==> config.mk <==
export PLATFORM = asap7
export DESIGN_NAME = adc_pair_sequencer_flat
export DESIGN_NICKNAME = d
export VERILOG_FILES = /design/src/rtl/adc_pair_sequencer_if.sv /design/src/rtl/adc_pair_sequencer.sv /design/src/flat_wrapper.sv
export SDC_FILE = /design/constraint.sdc
export NUM_CORES = 1
export LEC_CHECK = 0
export ABC_AREA = 1
export CORE_MARGIN = 1.5
export CORE_UTILIZATION = 35
export CORNER = BC
export DETAILED_ROUTE_END_ITERATION = 6
export DONT_BUFFER_PORTS = 1
export PLACE_DENSITY = 0.57
export SKIP_CTS_REPAIR_TIMING = 1
export SLEW_MARGIN = 10
export SYNTH_ARGS = -nofsm -noshare
export SYNTH_HDL_FRONTEND = slang
export SYNTH_SLANG_ARGS = --single-unit
==> constraint.sdc <==
# times in ps, capacitances in fF
create_clock -name clk_i -period 234 [get_ports clk_i]
set_input_delay 35.1 -clock clk_i [delete_from_list [all_inputs] [get_ports clk_i]]
set_output_delay 35.1 -clock clk_i [all_outputs]
set_load 1 [all_outputs]
==> src/rtl/adc_pair_sequencer_if.sv <==
// ADC-side handshake bundle for the two-channel sampling sequencer.
// master = sequencer side (drives enables), slave = ADC engine side.
interface adc_pair_sequencer_if;
    localparam int unsigned DATA_W = 16;

    logic              adc1_ready_i;
    logic [DATA_W-1:0] adc1_data_i;
    logic              adc1_enable_o;
    logic              adc2_ready_i;
    logic [DATA_W-1:0] adc2_data_i;
    logic              adc2_enable_o;

    modport master (
        input  adc1_ready_i, adc1_data_i, adc2_ready_i, adc2_data_i,
        output adc1_enable_o, adc2_enable_o
    );

    modport slave (
        output adc1_ready_i, adc1_data_i, adc2_ready_i, adc2_data_i,
        input  adc1_enable_o, adc2_enable_o
    );
endinterface

==> src/rtl/adc_pair_sequencer.sv <==
// PWM-triggered sampler for the flying-cap / output ADC pair: arms both engines,
// captures and scales each result, pulses eoc per complete pair, with timeouts.
module adc_pair_sequencer #(
    parameter int unsigned TIMEOUT_CYCLES = 54000,
    parameter int unsigned CNT_W          = 16
) (
    input  logic                        clk_i,
    input  logic                        rst_ni,
    input  logic                        trigger_i,
    input  logic                        fault_clr_i,
    adc_pair_sequencer_if.master        adc,
    output logic [15:0]                 vfc_o,
    output logic [15:0]                 vout_o,
    output logic                        eoc_o,
    output logic                        busy_o,
    output logic [1:0]                  fault_o,
    output logic [7:0]                  overrun_cnt_o
);

    localparam int unsigned DATA_W = 16;
    localparam int unsigned OVR_W  = 8;
    localparam logic [CNT_W-1:0] TIMER_LOAD = CNT_W'(TIMEOUT_CYCLES - 1);
    localparam logic [OVR_W-1:0] OVR_MAX    = '1;

    typedef enum logic [1:0] {
        S_IDLE  = 2'd0,
        S_ARM   = 2'd1,
        S_CONV  = 2'd2,
        S_ABORT = 2'd3
    } state_e;

    state_e             state_q, state_d;
    logic [CNT_W-1:0]   timer_q, timer_d;
    logic               done1_q, done1_d;
    logic               done2_q, done2_d;
    logic               en1_q, en1_d;
    logic               en2_q, en2_d;
    logic [DATA_W-1:0]  vfc_q, vfc_d;
    logic [DATA_W-1:0]  vout_q, vout_d;
    logic               eoc_q, eoc_d;
    logic               busy_q, busy_d;
    logic [1:0]         fault_q, fault_d;
    logic [OVR_W-1:0]   ovr_q, ovr_d;
    logic [1:0]         fault_set;

    // Negative readings clamp to zero; positive ones scale by two.
    function automatic logic [DATA_W-1:0] to_volts(input logic [DATA_W-1:0] raw);
        return raw[DATA_W-1] ? '0 : {raw[DATA_W-2:0], 1'b0};
    endfunction

    always_comb begin
        state_d   = state_q;
        timer_d   = timer_q;
        done1_d   = done1_q;
        done2_d   = done2_q;
        en1_d     = en1_q;
        en2_d     = en2_q;
        vfc_d     = vfc_q;
        vout_d    = vout_q;
        eoc_d     = 1'b0;
        fault_set = 2'b00;

        case (state_q)
            S_IDLE: begin
                if (trigger_i) begin
                    en1_d   = 1'b1;
                    en2_d   = 1'b1;
                    done1_d = 1'b0;
                    done2_d = 1'b0;
                    timer_d = TIMER_LOAD;
                    state_d = S_ARM;
                end
            end
            S_ARM: begin
                if (!adc.adc1_ready_i && !adc.adc2_ready_i) begin
                    timer_d = TIMER_LOAD;
                    state_d = S_CONV;
                end else if (timer_q == '0) begin
                    state_d = S_ABORT;
                end else begin
                    timer_d = timer_q - CNT_W'(1);
                end
            end
            S_CONV: begin
                if (adc.adc1_ready_i && !done1_q) begin
                    vfc_d   = to_volts(adc.adc1_data_i);
                    en1_d   = 1'b0;
                    done1_d = 1'b1;
                end
                if (adc.adc2_ready_i && !done2_q) begin
                    vout_d  = to_volts(adc.adc2_data_i);
                    en2_d   = 1'b0;
                    done2_d = 1'b1;
                end
                // Completion is judged on the registered flags, so eoc trails the last capture by one cycle.
                if (done1_q && done2_q) begin
                    eoc_d   = 1'b1;
                    state_d = S_IDLE;
                end else if (timer_q == '0) begin
                    state_d = S_ABORT;
                end else begin
                    timer_d = timer_q - CNT_W'(1);
                end
            end
            S_ABORT: begin
                en1_d     = 1'b0;
                en2_d     = 1'b0;
                fault_set = {~done2_q, ~done1_q};
                state_d   = S_IDLE;
            end
            default: begin
                state_d = S_IDLE;
            end
        endcase

        // Clear applies first so a coincident set or increment survives.
        fault_d = (fault_clr_i ? 2'b00 : fault_q) | fault_set;
        ovr_d   = fault_clr_i ? '0 : ovr_q;
        if (trigger_i && (state_q != S_IDLE)) begin
            ovr_d = (ovr_q == OVR_MAX) ? OVR_MAX : ovr_q + OVR_W'(1);
        end

        busy_d = (state_d != S_IDLE);
    end

    always_ff @(posedge clk_i or negedge rst_ni) begin
        if (!rst_ni) begin
            state_q <= S_IDLE;
            timer_q <= '0;
            done1_q <= 1'b0;
            done2_q <= 1'b0;
            en1_q   <= 1'b0;
            en2_q   <= 1'b0;
            vfc_q   <= '0;
            vout_q  <= '0;
            eoc_q   <= 1'b0;
            busy_q  <= 1'b0;
            fault_q <= '0;
            ovr_q   <= '0;
        end else begin
            state_q <= state_d;
            timer_q <= timer_d;
            done1_q <= done1_d;
            done2_q <= done2_d;
            en1_q   <= en1_d;
            en2_q   <= en2_d;
            vfc_q   <= vfc_d;
            vout_q  <= vout_d;
            eoc_q   <= eoc_d;
            busy_q  <= busy_d;
            fault_q <= fault_d;
            ovr_q   <= ovr_d;
        end
    end

    assign adc.adc1_enable_o = en1_q;
    assign adc.adc2_enable_o = en2_q;
    assign vfc_o             = vfc_q;
    assign vout_o            = vout_q;
    assign eoc_o             = eoc_q;
    assign busy_o            = busy_q;
    assign fault_o           = fault_q;
    assign overrun_cnt_o     = ovr_q;

endmodule

==> src/flat_wrapper.sv <==
// flat-port wrapper written by rule: the top's interface ports become plain ports
module adc_pair_sequencer_flat 
#(
    parameter int unsigned TIMEOUT_CYCLES = 54000,
    parameter int unsigned CNT_W          = 16
)
  (clk_i, rst_ni, trigger_i, fault_clr_i, vfc_o, vout_o, eoc_o, busy_o, fault_o, overrun_cnt_o, adc_adc1_ready_i, adc_adc1_data_i, adc_adc2_ready_i, adc_adc2_data_i, adc_adc1_enable_o, adc_adc2_enable_o);
  adc_pair_sequencer_if adc_i ();
  input  logic clk_i;
  input  logic rst_ni;
  input  logic trigger_i;
  input  logic fault_clr_i;
  output logic [15:0] vfc_o;
  output logic [15:0] vout_o;
  output logic eoc_o;
  output logic busy_o;
  output logic [1:0] fault_o;
  output logic [7:0] overrun_cnt_o;
  input wire logic [$bits(adc_i.adc1_ready_i)-1:0] adc_adc1_ready_i;
  input wire logic [$bits(adc_i.adc1_data_i)-1:0] adc_adc1_data_i;
  input wire logic [$bits(adc_i.adc2_ready_i)-1:0] adc_adc2_ready_i;
  input wire logic [$bits(adc_i.adc2_data_i)-1:0] adc_adc2_data_i;
  output wire logic [$bits(adc_i.adc1_enable_o)-1:0] adc_adc1_enable_o;
  output wire logic [$bits(adc_i.adc2_enable_o)-1:0] adc_adc2_enable_o;
  assign adc_i.adc1_ready_i = adc_adc1_ready_i;
  assign adc_i.adc1_data_i = adc_adc1_data_i;
  assign adc_i.adc2_ready_i = adc_adc2_ready_i;
  assign adc_i.adc2_data_i = adc_adc2_data_i;
  assign adc_adc1_enable_o = adc_i.adc1_enable_o;
  assign adc_adc2_enable_o = adc_i.adc2_enable_o;
  adc_pair_sequencer #(.TIMEOUT_CYCLES(TIMEOUT_CYCLES), .CNT_W(CNT_W)) u_core (.clk_i(clk_i), .rst_ni(rst_ni), .trigger_i(trigger_i), .fault_clr_i(fault_clr_i), .adc(adc_i), .vfc_o(vfc_o), .vout_o(vout_o), .eoc_o(eoc_o), .busy_o(busy_o), .fault_o(fault_o), .overrun_cnt_o(overrun_cnt_o));
endmodule
==> out/results.txt, run 1 <==
Skew final: 2.354 ps
Clock Latency Late Sink: 46 ps
Root Buffer: BUFx4
Async SR Flop Fraction: 100.0%
Crit path cell chain: NAND2x1, NOR2x1, NAND2x2, OAI21x1, AOI211x1, BUFx3, NOR2x1, NOR2x1
Via count: 3437
Num Clock Sinks: 64
Antenna cells: 0
Clk buf depth: 2
Tot GR Track Use: 5.585%
Power, Total: 0.001677 W
Main flop type after synthesis: DFFASRHQNx1
Hold EP: u_core.adc.adc2_enable_o$_DFFE_PN0P_
Hold crit path type: input port to flop
Endpoints failing setup: 0
Worst Setup Start Kind: flop
Port bufs: 0
Die H: 15.12 um
Vias in the first global route: 3155
Largest fanout on the critical path: 14
Hold wc startpoint: trigger_i
Status: finished, final reports clean
Worst-margin pin slew: 211.5 ps
CP dominant cell by count: NOR2x1
Clock Pin Slew Worst Setup and Hold Paths: 15 ps
Most frequent cell after synthesis: INVx1
Post-synthesis compound-gate area fraction: 19.52%
First-pass GRT wire length: 1.603 mm
Final wirelength: 1.031 mm
Leading post-synthesis cells by cell area: DFFASRHQNx1, AO21x1, INVx1, NAND2x1, AND3x1
Final worst path period share: 94.53%
Core ar.: 143.7 um^2
Leakage: 26.94 nW
CTS tree: built
Max Clk Rate: 4521 MHz
Routed len/inst: 1.806 um
DIE AREA: 228.5 um^2
Shortest period the worst path allows: 221.2 ps
First-pass detailed-route iteration total: 3
Hold Path Stages: 2
Unique masters post-synth: 28
Post-route ant nets: 0
Fraction of layout instances using a drive strength above 1: 17.18%
Cell taking the most area after synthesis: DFFASRHQNx1
Worst vdd ir: 4.266 mV
Xor/xnor share of the synthesized area: 2.184%
Synth top area share: 47.21%
#FFs+latches synth: 64
Yosys warns: 1
Fin Setup TNS: 0 ps
R2r endpoint: u_core.timer_q[11]$_DFFE_PN0P_
Initial Utilization: 35.77%
Synthesized area: 51.40 um^2
Reg-to-Reg Start: u_core.timer_q[12]$_DFFE_PN0P_
Register area share after synthesis: 47.21%
Io pins: 84
Die W: 15.12 um
Post-DP HPWL: 753.2 um
Adder-Cell Fraction of Synth Area: 0%
Slew headroom: 33.90%
Synth Instances: 377
CP Class: flop to flop
Worst EP required: 266 ps
Std cell rows: 44
Area growth syn-to-layout: 16.82%
Critical-path top delay cell: DFFASRHQNx1
Synth cell count leaders: INVx1, DFFASRHQNx1, AO21x1
Pre-CTS setup slack: 16.91 ps
Pwr Density: 27930 mW/mm^2
Setup slack after layout: 12.79 ps
Nets@finish: 517
Unrepaired setup endpoints after global routing: false
CTS Buf Count: 9
Worst reg2reg setup slack: 13 ps
DR vias/cell: 6.019
CP Capture Type: flop
Largest net degree at the start of global routing: 65
Worst Setup SP: u_core.timer_q[12]$_DFFE_PN0P_
Worst path max stage delay: 51 ps
R2R depth: 8
Total gr overflow: 0
Main combinational cell family by area after synthesis: simple AND/OR/NAND/NOR gates
Syn_area_per_cell: 0.1363 um^2
Slew Viols, Final: 0
Drt first-iter violations: 36
Hold_ws: 4.328 ps
CP arrival: 253 ps
MaxCap Viol Count: 0
Final Wtd Congestion: 0.5519
Post-synthesis simple-gate area fraction: 21.13%
Residual DRC: 0
Htree depth: 3
Final hold violations: 0
-- final cells by class --
class / instances / area [um^2]
Fill cell: 745 / 83.66
Sequential cell: 64 / 24.26
Inverter: 81 / 3.558
Clock inverter: 2 / 0.1604
Multi-Input combinational cell: 216 / 22.02
Tap cell: 88 / 2.566
Timing Repair Buffer: 41 / 3.120
Clock buffer: 13 / 1.473
Tie cell: 66 / 2.887
-- metrics by stage --
| stage | cells | utilization [%] | area (um^2) |
|---|---|---|---|
| 2_1_floorplan | 441 | - | 54.19 |
| 3_3_place_gp | 524 | 39.02 | 56.07 |
| 3_5_place_dp | 524 | 39.02 | 56.07 |
| 4_1_cts | 539 | 40.16 | 57.71 |
| 5_1_grt | 571 | 41.78 | 60.04 |
| 6_report | 571 | 41.78 | 60.04 |
-- critical path, delay by kind of cell (launching register included) --
| family | cells | cell delay [ps] |
|---|---|---|
| AOI/OAI and AO/OA | 2 | 29 |
| DFF | 1 | 51 |
| buffers and inverters | 1 | 29 |
| and+or+nand+nor | 5 | 92 |
-- routing by layer --
metal / vias to the layer above / GRT usage [%] / wire, um
M1: 1320 / - / -
M2: 1865 / 12.81 / 416
M3: 194 / 9.764 / 460
M4: 58 / 2.018 / 94
M5: 0 / 3.004 / 60
M6: 0 / 0 / 0
M7: - / 0 / 0
-- power by group --
part	internal (W)	total (W)	leakage, nW	switching [W]
logic	0.000270	0.000751	18.6	0.000481
clock network	0.000155	0.000302	1.27	0.000147
registers	0.000542	0.000625	7.02	0.0000824
-- sequential cells by signal, indices dropped and copies added, names as in the netlist, 2 cells and up --
signal                flops
u_core.timer_q           16
u_core.vfc_o             15
u_core.vout_o            15
u_core.overrun_cnt_o      8
u_core.fault_o            2
u_core.state_q            2
-- cells in the final DEF, fill, tap and decap left out, types with 2 or more instances in the layout --
| cell type | instances |
|---|---|
| INVx1 | 80 |
| DFFASRHQNx1 | 64 |
| TIEHIx1 | 64 |
| AO21x1 | 43 |
| NAND2x1 | 34 |
| BUFx2 | 34 |
| AND3x1 | 32 |
| NOR2x1 | 30 |
| OAI21x1 | 21 |
| AOI21x1 | 16 |
| BUFx4 | 9 |
| BUFx3 | 9 |
| NAND2x2 | 8 |
| XOR2x2 | 7 |
| OAI22x1 | 6 |
| OA21x2 | 4 |
| AO32x1 | 2 |
| NOR2x2 | 2 |
| AND2x2 | 2 |
| NAND3x1 | 2 |
| NOR3x1 | 2 |
| TIELOx1 | 2 |
-- logic make-up after synthesis --
logic type / count (synthesis)
compound gates: 95
simple gates: 114
xor+xnor: 7
flops: 64
buf+inv: 95
other cells: 2
-- worst max-delay path by stage --
stage	end	slack, ps	cells after the start
finish	u_core.timer_q[11]$_DFFE_PN0P_	13	8
global route	u_core.timer_q[11]$_DFFE_PN0P_	3	8
CTS	u_core.timer_q[11]$_DFFE_PN0P_	14	8
detailed placement	u_core.timer_q[11]$_DFFE_PN0P_	17	8
global placement	u_core.timer_q[11]$_DFFE_PN0P_	19	8
floorplan	u_core.timer_q[6]$_DFFE_PN0P_	22	9
(Power assumes the default switching activity.)
==> run 2: changes to the inputs <==
Settings changed: CORE_ASPECT_RATIO set to 1.5.
==> run 2 against run 1 <==
Compared with the run above: combinational power is 1% higher; count of clock-buffer cells in the layout stayed put; global-route usage is 0.16 points lower; non-clock buffer count stayed put; clock skew is 0.38 ps higher; critical path depth stayed put; critical endpoint is now u_core.timer_q[6]$_DFFE_PN0P_; register-to-register slack worse by 4 ps; first-iteration DRC count is 110% higher; sequential power is 0.6% lower; sequential cell count stayed put.
==> out/results.txt, run 2 (synthesis results as in run 1) <==
Die H: 17.84 um
CP Capture Type: flop
Hold wc startpoint: trigger_i
Unrepaired setup endpoints after global routing: false
Worst path bufs/invs: 0
Largest fanout on the critical path: 7
Setup slack after layout: 8.560 ps
Crit path cell chain: NAND2x2, NOR2x2, NAND2x2, NOR2x2, NOR2x1, XOR2x2, NOR2x1, OAI21x1
Worst Setup Start Kind: flop
Part of the power in registers: 36.0%
Worst path max stage delay: 56 ps
Hold Path Stages: 2
Antenna cells: 0
Hold EP: u_core.adc.adc1_enable_o$_DFFE_PN0P_
CP arrival: 257 ps
Clock Pin Slew Worst Setup and Hold Paths: 16 ps
R2r endpoint: u_core.timer_q[6]$_DFFE_PN0P_
Worst reg2reg setup slack: 9 ps
Die W: 12.89 um
Shortest period the worst path allows: 225.4 ps
Commonest non-fill, non-tap cell in the layout: INVx1
Placement Cell Area: 56.48 um^2
Endpoints failing setup: 0
Delay-heaviest family, CP: simple AND/OR/NAND/NOR gates
Via count: 3441
Slew headroom: 33.40%
CTS Buf Count: 9
MaxCap Viol Count: 0
Vias in the first global route: 3173
DR vias/cell: 5.813
Core ar.: 144.1 um^2
Fraction of layout instances using a drive strength above 1: 17.36%
Post-route ant nets: 0
Root Buffer: BUFx4
Most frequent cells in the layout: INVx1, DFFASRHQNx1, TIEHIx1
Largest net degree at the start of global routing: 65
Io pins: 84
Switch share: 41.75%
Nets@finish: 517
Status: finished, final reports clean
Num Clock Sinks: 64
Switch Pwr: 0.0007213 W
Layout filler cell count: 742
Clk pwr share: 20.1%
Port bufs: 0
Clock Latency Late Sink: 46 ps
Critical-path top delay cell: DFFASRHQNx1
First-pass detailed-route iteration total: 4
Final Wtd Congestion: 0.5389
Final worst path period share: 96.34%
P_int: 0.001007 W
Reg-to-Reg Start: u_core.timer_q[0]$_DFFE_PN0P_
Worst EP required: 266 ps
Fin Setup TNS: 0 ps
Residual DRC: 0
Final wirelength: 1.030 mm
Slew Viols, Final: 0
DIE AREA: 230.0 um^2
Leakage: 27.40 nW
Core Util, Final: 42.32%
First-pass GRT wire length: 1.599 mm
Std cell rows: 54
Worst vdd ir: 8.024 mV
Clk buf depth: 2
Final hold violations: 0
Routed len/inst: 1.740 um
Area growth syn-to-layout: 18.64%
Finished Cell Area: 60.97 um^2
Tot GR Track Use: 5.425%
Comb power frac: 43.9%
Pwr Density: 28340 mW/mm^2
CTS tree: built
Reg with most FFs: u_core.timer_q
Pre-CTS setup slack: 10.63 ps
Worst-margin pin slew: 213.1 ps
Drt first-iter violations: 76
Total gr overflow: 0
Hold crit path type: input port to flop
Post-DP HPWL: 796.2 um
R2R depth: 8
Initial Utilization: 35.67%
Htree depth: 3
Max Clk Rate: 4436 MHz
CP Class: flop to flop
Max FFs per register: 16
Skew final: 2.731 ps
run 2: cell types whose count changed in the layout (fill, tap and decap cells not counted), sizes merged:
cell / before / now
INV: 83 / 84
run 2: layout make-up:
type                    count  area, um^2  area share [%]
repair buffers             41       3.120           5.117
clock inverters             3      0.2479          0.4065
multi-input cells         216       22.02           36.11
flip-flops and latches     64       24.26           39.79
tie cells                  66       2.887           4.735
clock buffers              13       1.735           2.846
well taps                 108       3.149           5.165
inverters                  81       3.558           5.835
run 2: how the worst max path moves through the flow:
stage                                             start                       endpoint  slack, ps  cells after the start
after global routing      u_core.timer_q[0]$_DFFE_PN0P_  u_core.timer_q[6]$_DFFE_PN0P_          1                      8
after detailed placement  u_core.timer_q[0]$_DFFE_PN0P_  u_core.timer_q[6]$_DFFE_PN0P_         11                      8
final                     u_core.timer_q[0]$_DFFE_PN0P_  u_core.timer_q[6]$_DFFE_PN0P_          9                      8
after CTS                 u_core.timer_q[0]$_DFFE_PN0P_  u_core.timer_q[6]$_DFFE_PN0P_          8                      8
after floorplan           u_core.timer_q[0]$_DFFE_PN0P_  u_core.timer_q[6]$_DFFE_PN0P_         22                      9
after global placement    u_core.timer_q[0]$_DFFE_PN0P_  u_core.timer_q[6]$_DFFE_PN0P_         14                      8
run 2: metrics by stage:
| step | hold slack [ps] | power, W | std cells |
|---|---|---|---|
| 3_3_place_gp | 19.66 | 0.001369 | 542 |
| 5_1_grt | 1.869 | 0.001798 | 592 |
| 3_5_place_dp | 20.47 | 0.001376 | 542 |
| 6_report | 3.698 | 0.001728 | 592 |
| 4_1_cts | -32.32 | 0.001724 | 558 |
| 2_1_floorplan | 18.20 | 0.001333 | 441 |
run 2: power by group through the flow:
stage / Combinational (W) / Sequential [W] / Clock, W
2_1_floorplan: 0.000714 / 0.000620 / 0
3_3_place_gp: 0.000738 / 0.000631 / 0
3_5_place_dp: 0.000745 / 0.000631 / 0
4_1_cts: 0.000747 / 0.000622 / 0.000356
5_1_grt: 0.000802 / 0.000629 / 0.000368
6_report: 0.000759 / 0.000621 / 0.000348
run 2: layer usage:
metal / GRT usage, % / wire length [um]
M5: 2.900 / 76
M2: 10.17 / 330
M4: 1.819 / 77
M6: 0 / 0
M3: 11.55 / 544
M7: 0 / 0
run 2: worst register-to-register path, delay by kind of cell, from the launching register on:
family | cells | stage delay, ps
simple gates | 6 | 119
flops | 1 | 56
xor+xnor | 1 | 28
compound gates | 1 | 10
==> run 3: changes to the inputs <==
Settings changed: PLACE_DENSITY 0.57 to unset.
==> run 3 against run 2 <==
Compared with the run above: cell count shrank 0.68%; sequential cell count unchanged; count of clock-buffer cells in the layout unchanged; clock power decreased by 14%; register-to-register slack gained 2 ps; global-route usage about the same; critical path depth unchanged; via count is 1.1% lower; die area is the same; largest power group unchanged.
==> out/results.txt, run 3 (synthesis results as in run 1) <==
Slew Viols, Final: 0
Worst EP required: 266 ps
Slew headroom: 31.08%
Largest net degree at the start of global routing: 65
Total gr overflow: 0
CP Class: flop to flop
Worst-margin pin slew: 220.6 ps
Layout filler cell count: 729
Clk buf depth: 2
CTS tree: built
Hold crit path type: input port to flop
Final wirelength: 1.028 mm
Htree depth: 3
Leakage: 26.77 nW
Clock Latency Late Sink: 46 ps
Post-route ant nets: 0
Via count: 3402
CP arrival: 256 ps
Endpoints failing setup: 0
Drt first-iter violations: 42
Unrepaired setup endpoints after global routing: false
Vias in the first global route: 3150
Final Non-Filler Cells: 588
Most frequent cells in the layout: INVx1, DFFASRHQNx1, TIEHIx1
Worst Setup Start Kind: flop
Hold_ws: 4.022 ps
Area growth syn-to-layout: 17.64%
Antenna cells: 0
MaxCap Viol Count: 0
Final Wtd Congestion: 0.5320
Final worst path period share: 95.64%
Worst vdd ir: 10.20 mV
Fin Setup TNS: 0 ps
Largest fanout on the critical path: 18
Status: finished, final reports clean
Final hold violations: 0
Tot GR Track Use: 5.411%
Die H: 17.84 um
First-pass GRT wire length: 1.593 mm
Reg with most FFs: u_core.timer_q
Dpl cells: 541
Initial Utilization: 35.67%
Num Clock Sinks: 64
Pwr Density: 27730 mW/mm^2
Die W: 12.89 um
Max Clk Rate: 4468 MHz
CP Capture Type: flop
Clock Pin Slew Worst Setup and Hold Paths: 15 ps
Root Buffer: BUFx4
Skew final: 2.482 ps
Core ar.: 144.1 um^2
Post-DP HPWL: 796 um
Fraction of layout instances using a drive strength above 1: 16.67%
DR vias/cell: 5.786
Commonest non-fill, non-tap cell in the layout: INVx1
Nets@finish: 514
Shortest period the worst path allows: 223.8 ps
Routed len/inst: 1.748 um
First-pass detailed-route iteration total: 3
Residual DRC: 0
CTS Buf Count: 9
Std cell rows: 54
Max FFs per register: 16
Io pins: 84
DIE AREA: 230.0 um^2
Port bufs: 0
run 3: power by group:
part	internal, W	switching (W)
Combinational	0.000266	0.000484
Sequential	0.000542	0.0000839
Clock	0.000159	0.000142
run 3: path summary, 6_finish.rpt:
check	from	to	slack, ps	cells after the start
max	u_core.timer_q[10]$_DFFE_PN0P_	u_core.timer_q[11]$_DFFE_PN0P_	10	8
min	trigger_i	u_core.adc.adc1_enable_o$_DFFE_PN0P_	4	2
max reg2reg	u_core.timer_q[10]$_DFFE_PN0P_	u_core.timer_q[11]$_DFFE_PN0P_	10	8
min reg2reg	u_core.overrun_cnt_o[6]$_DFFE_PN0P_	u_core.overrun_cnt_o[6]$_DFFE_PN0P_	38	1
max in group asynchronous	rst_ni	u_core.vfc_o[15]$_DFFE_PN0P_	159	1
min in group asynchronous	rst_ni	u_core.vout_o[9]$_DFFE_PN0P_	25	1
run 3: per-layer routing:
layer  up-vias  wire length [um]  global-route usage (%)
M7           -                 0                       0
M4          69                62                   1.906
M5           0                65                   2.607
M1        1314                 -                       -
M6           0                 0                       0
M3         148               579                   12.16
M2        1871               320                   9.538
run 3: area by class of cell:
class	count	area (um^2)	share of cell area (%)
clock inverter	2	0.1604	0.2653
timing repair buffer	38	2.916	4.823
sequential	64	24.26	40.13
inverter	81	3.558	5.884
clock buffer	13	1.516	2.508
tap	108	3.149	5.209
tie	66	2.887	4.775
multi-input combinational	216	22.02	36.41
run 3: critical path: stages, from the launching register on:
cell         delay [ps]
DFFASRHQNx1          55
NAND2x2              24
NOR2x1               22
NAND2x2              27
OAI21x1              14
AOI211x1             15
BUFx6f               23
NOR2x1               14
NOR2x1                9
run 3: through the flow:
stage                     instance area [um^2]  total power, W  setup slack, ps  utilization (%)
after global routing                     60.46        0.001744           0.4210            41.97
after CTS                                58.13        0.001670            12.52            40.35
after global placement                   56.45        0.001361            17.95            39.18
final                                    60.46        0.001677            10.19            41.97
after floorplan                          54.19        0.001333            22.06                -
after detailed placement                 56.45        0.001369            14.22            39.18
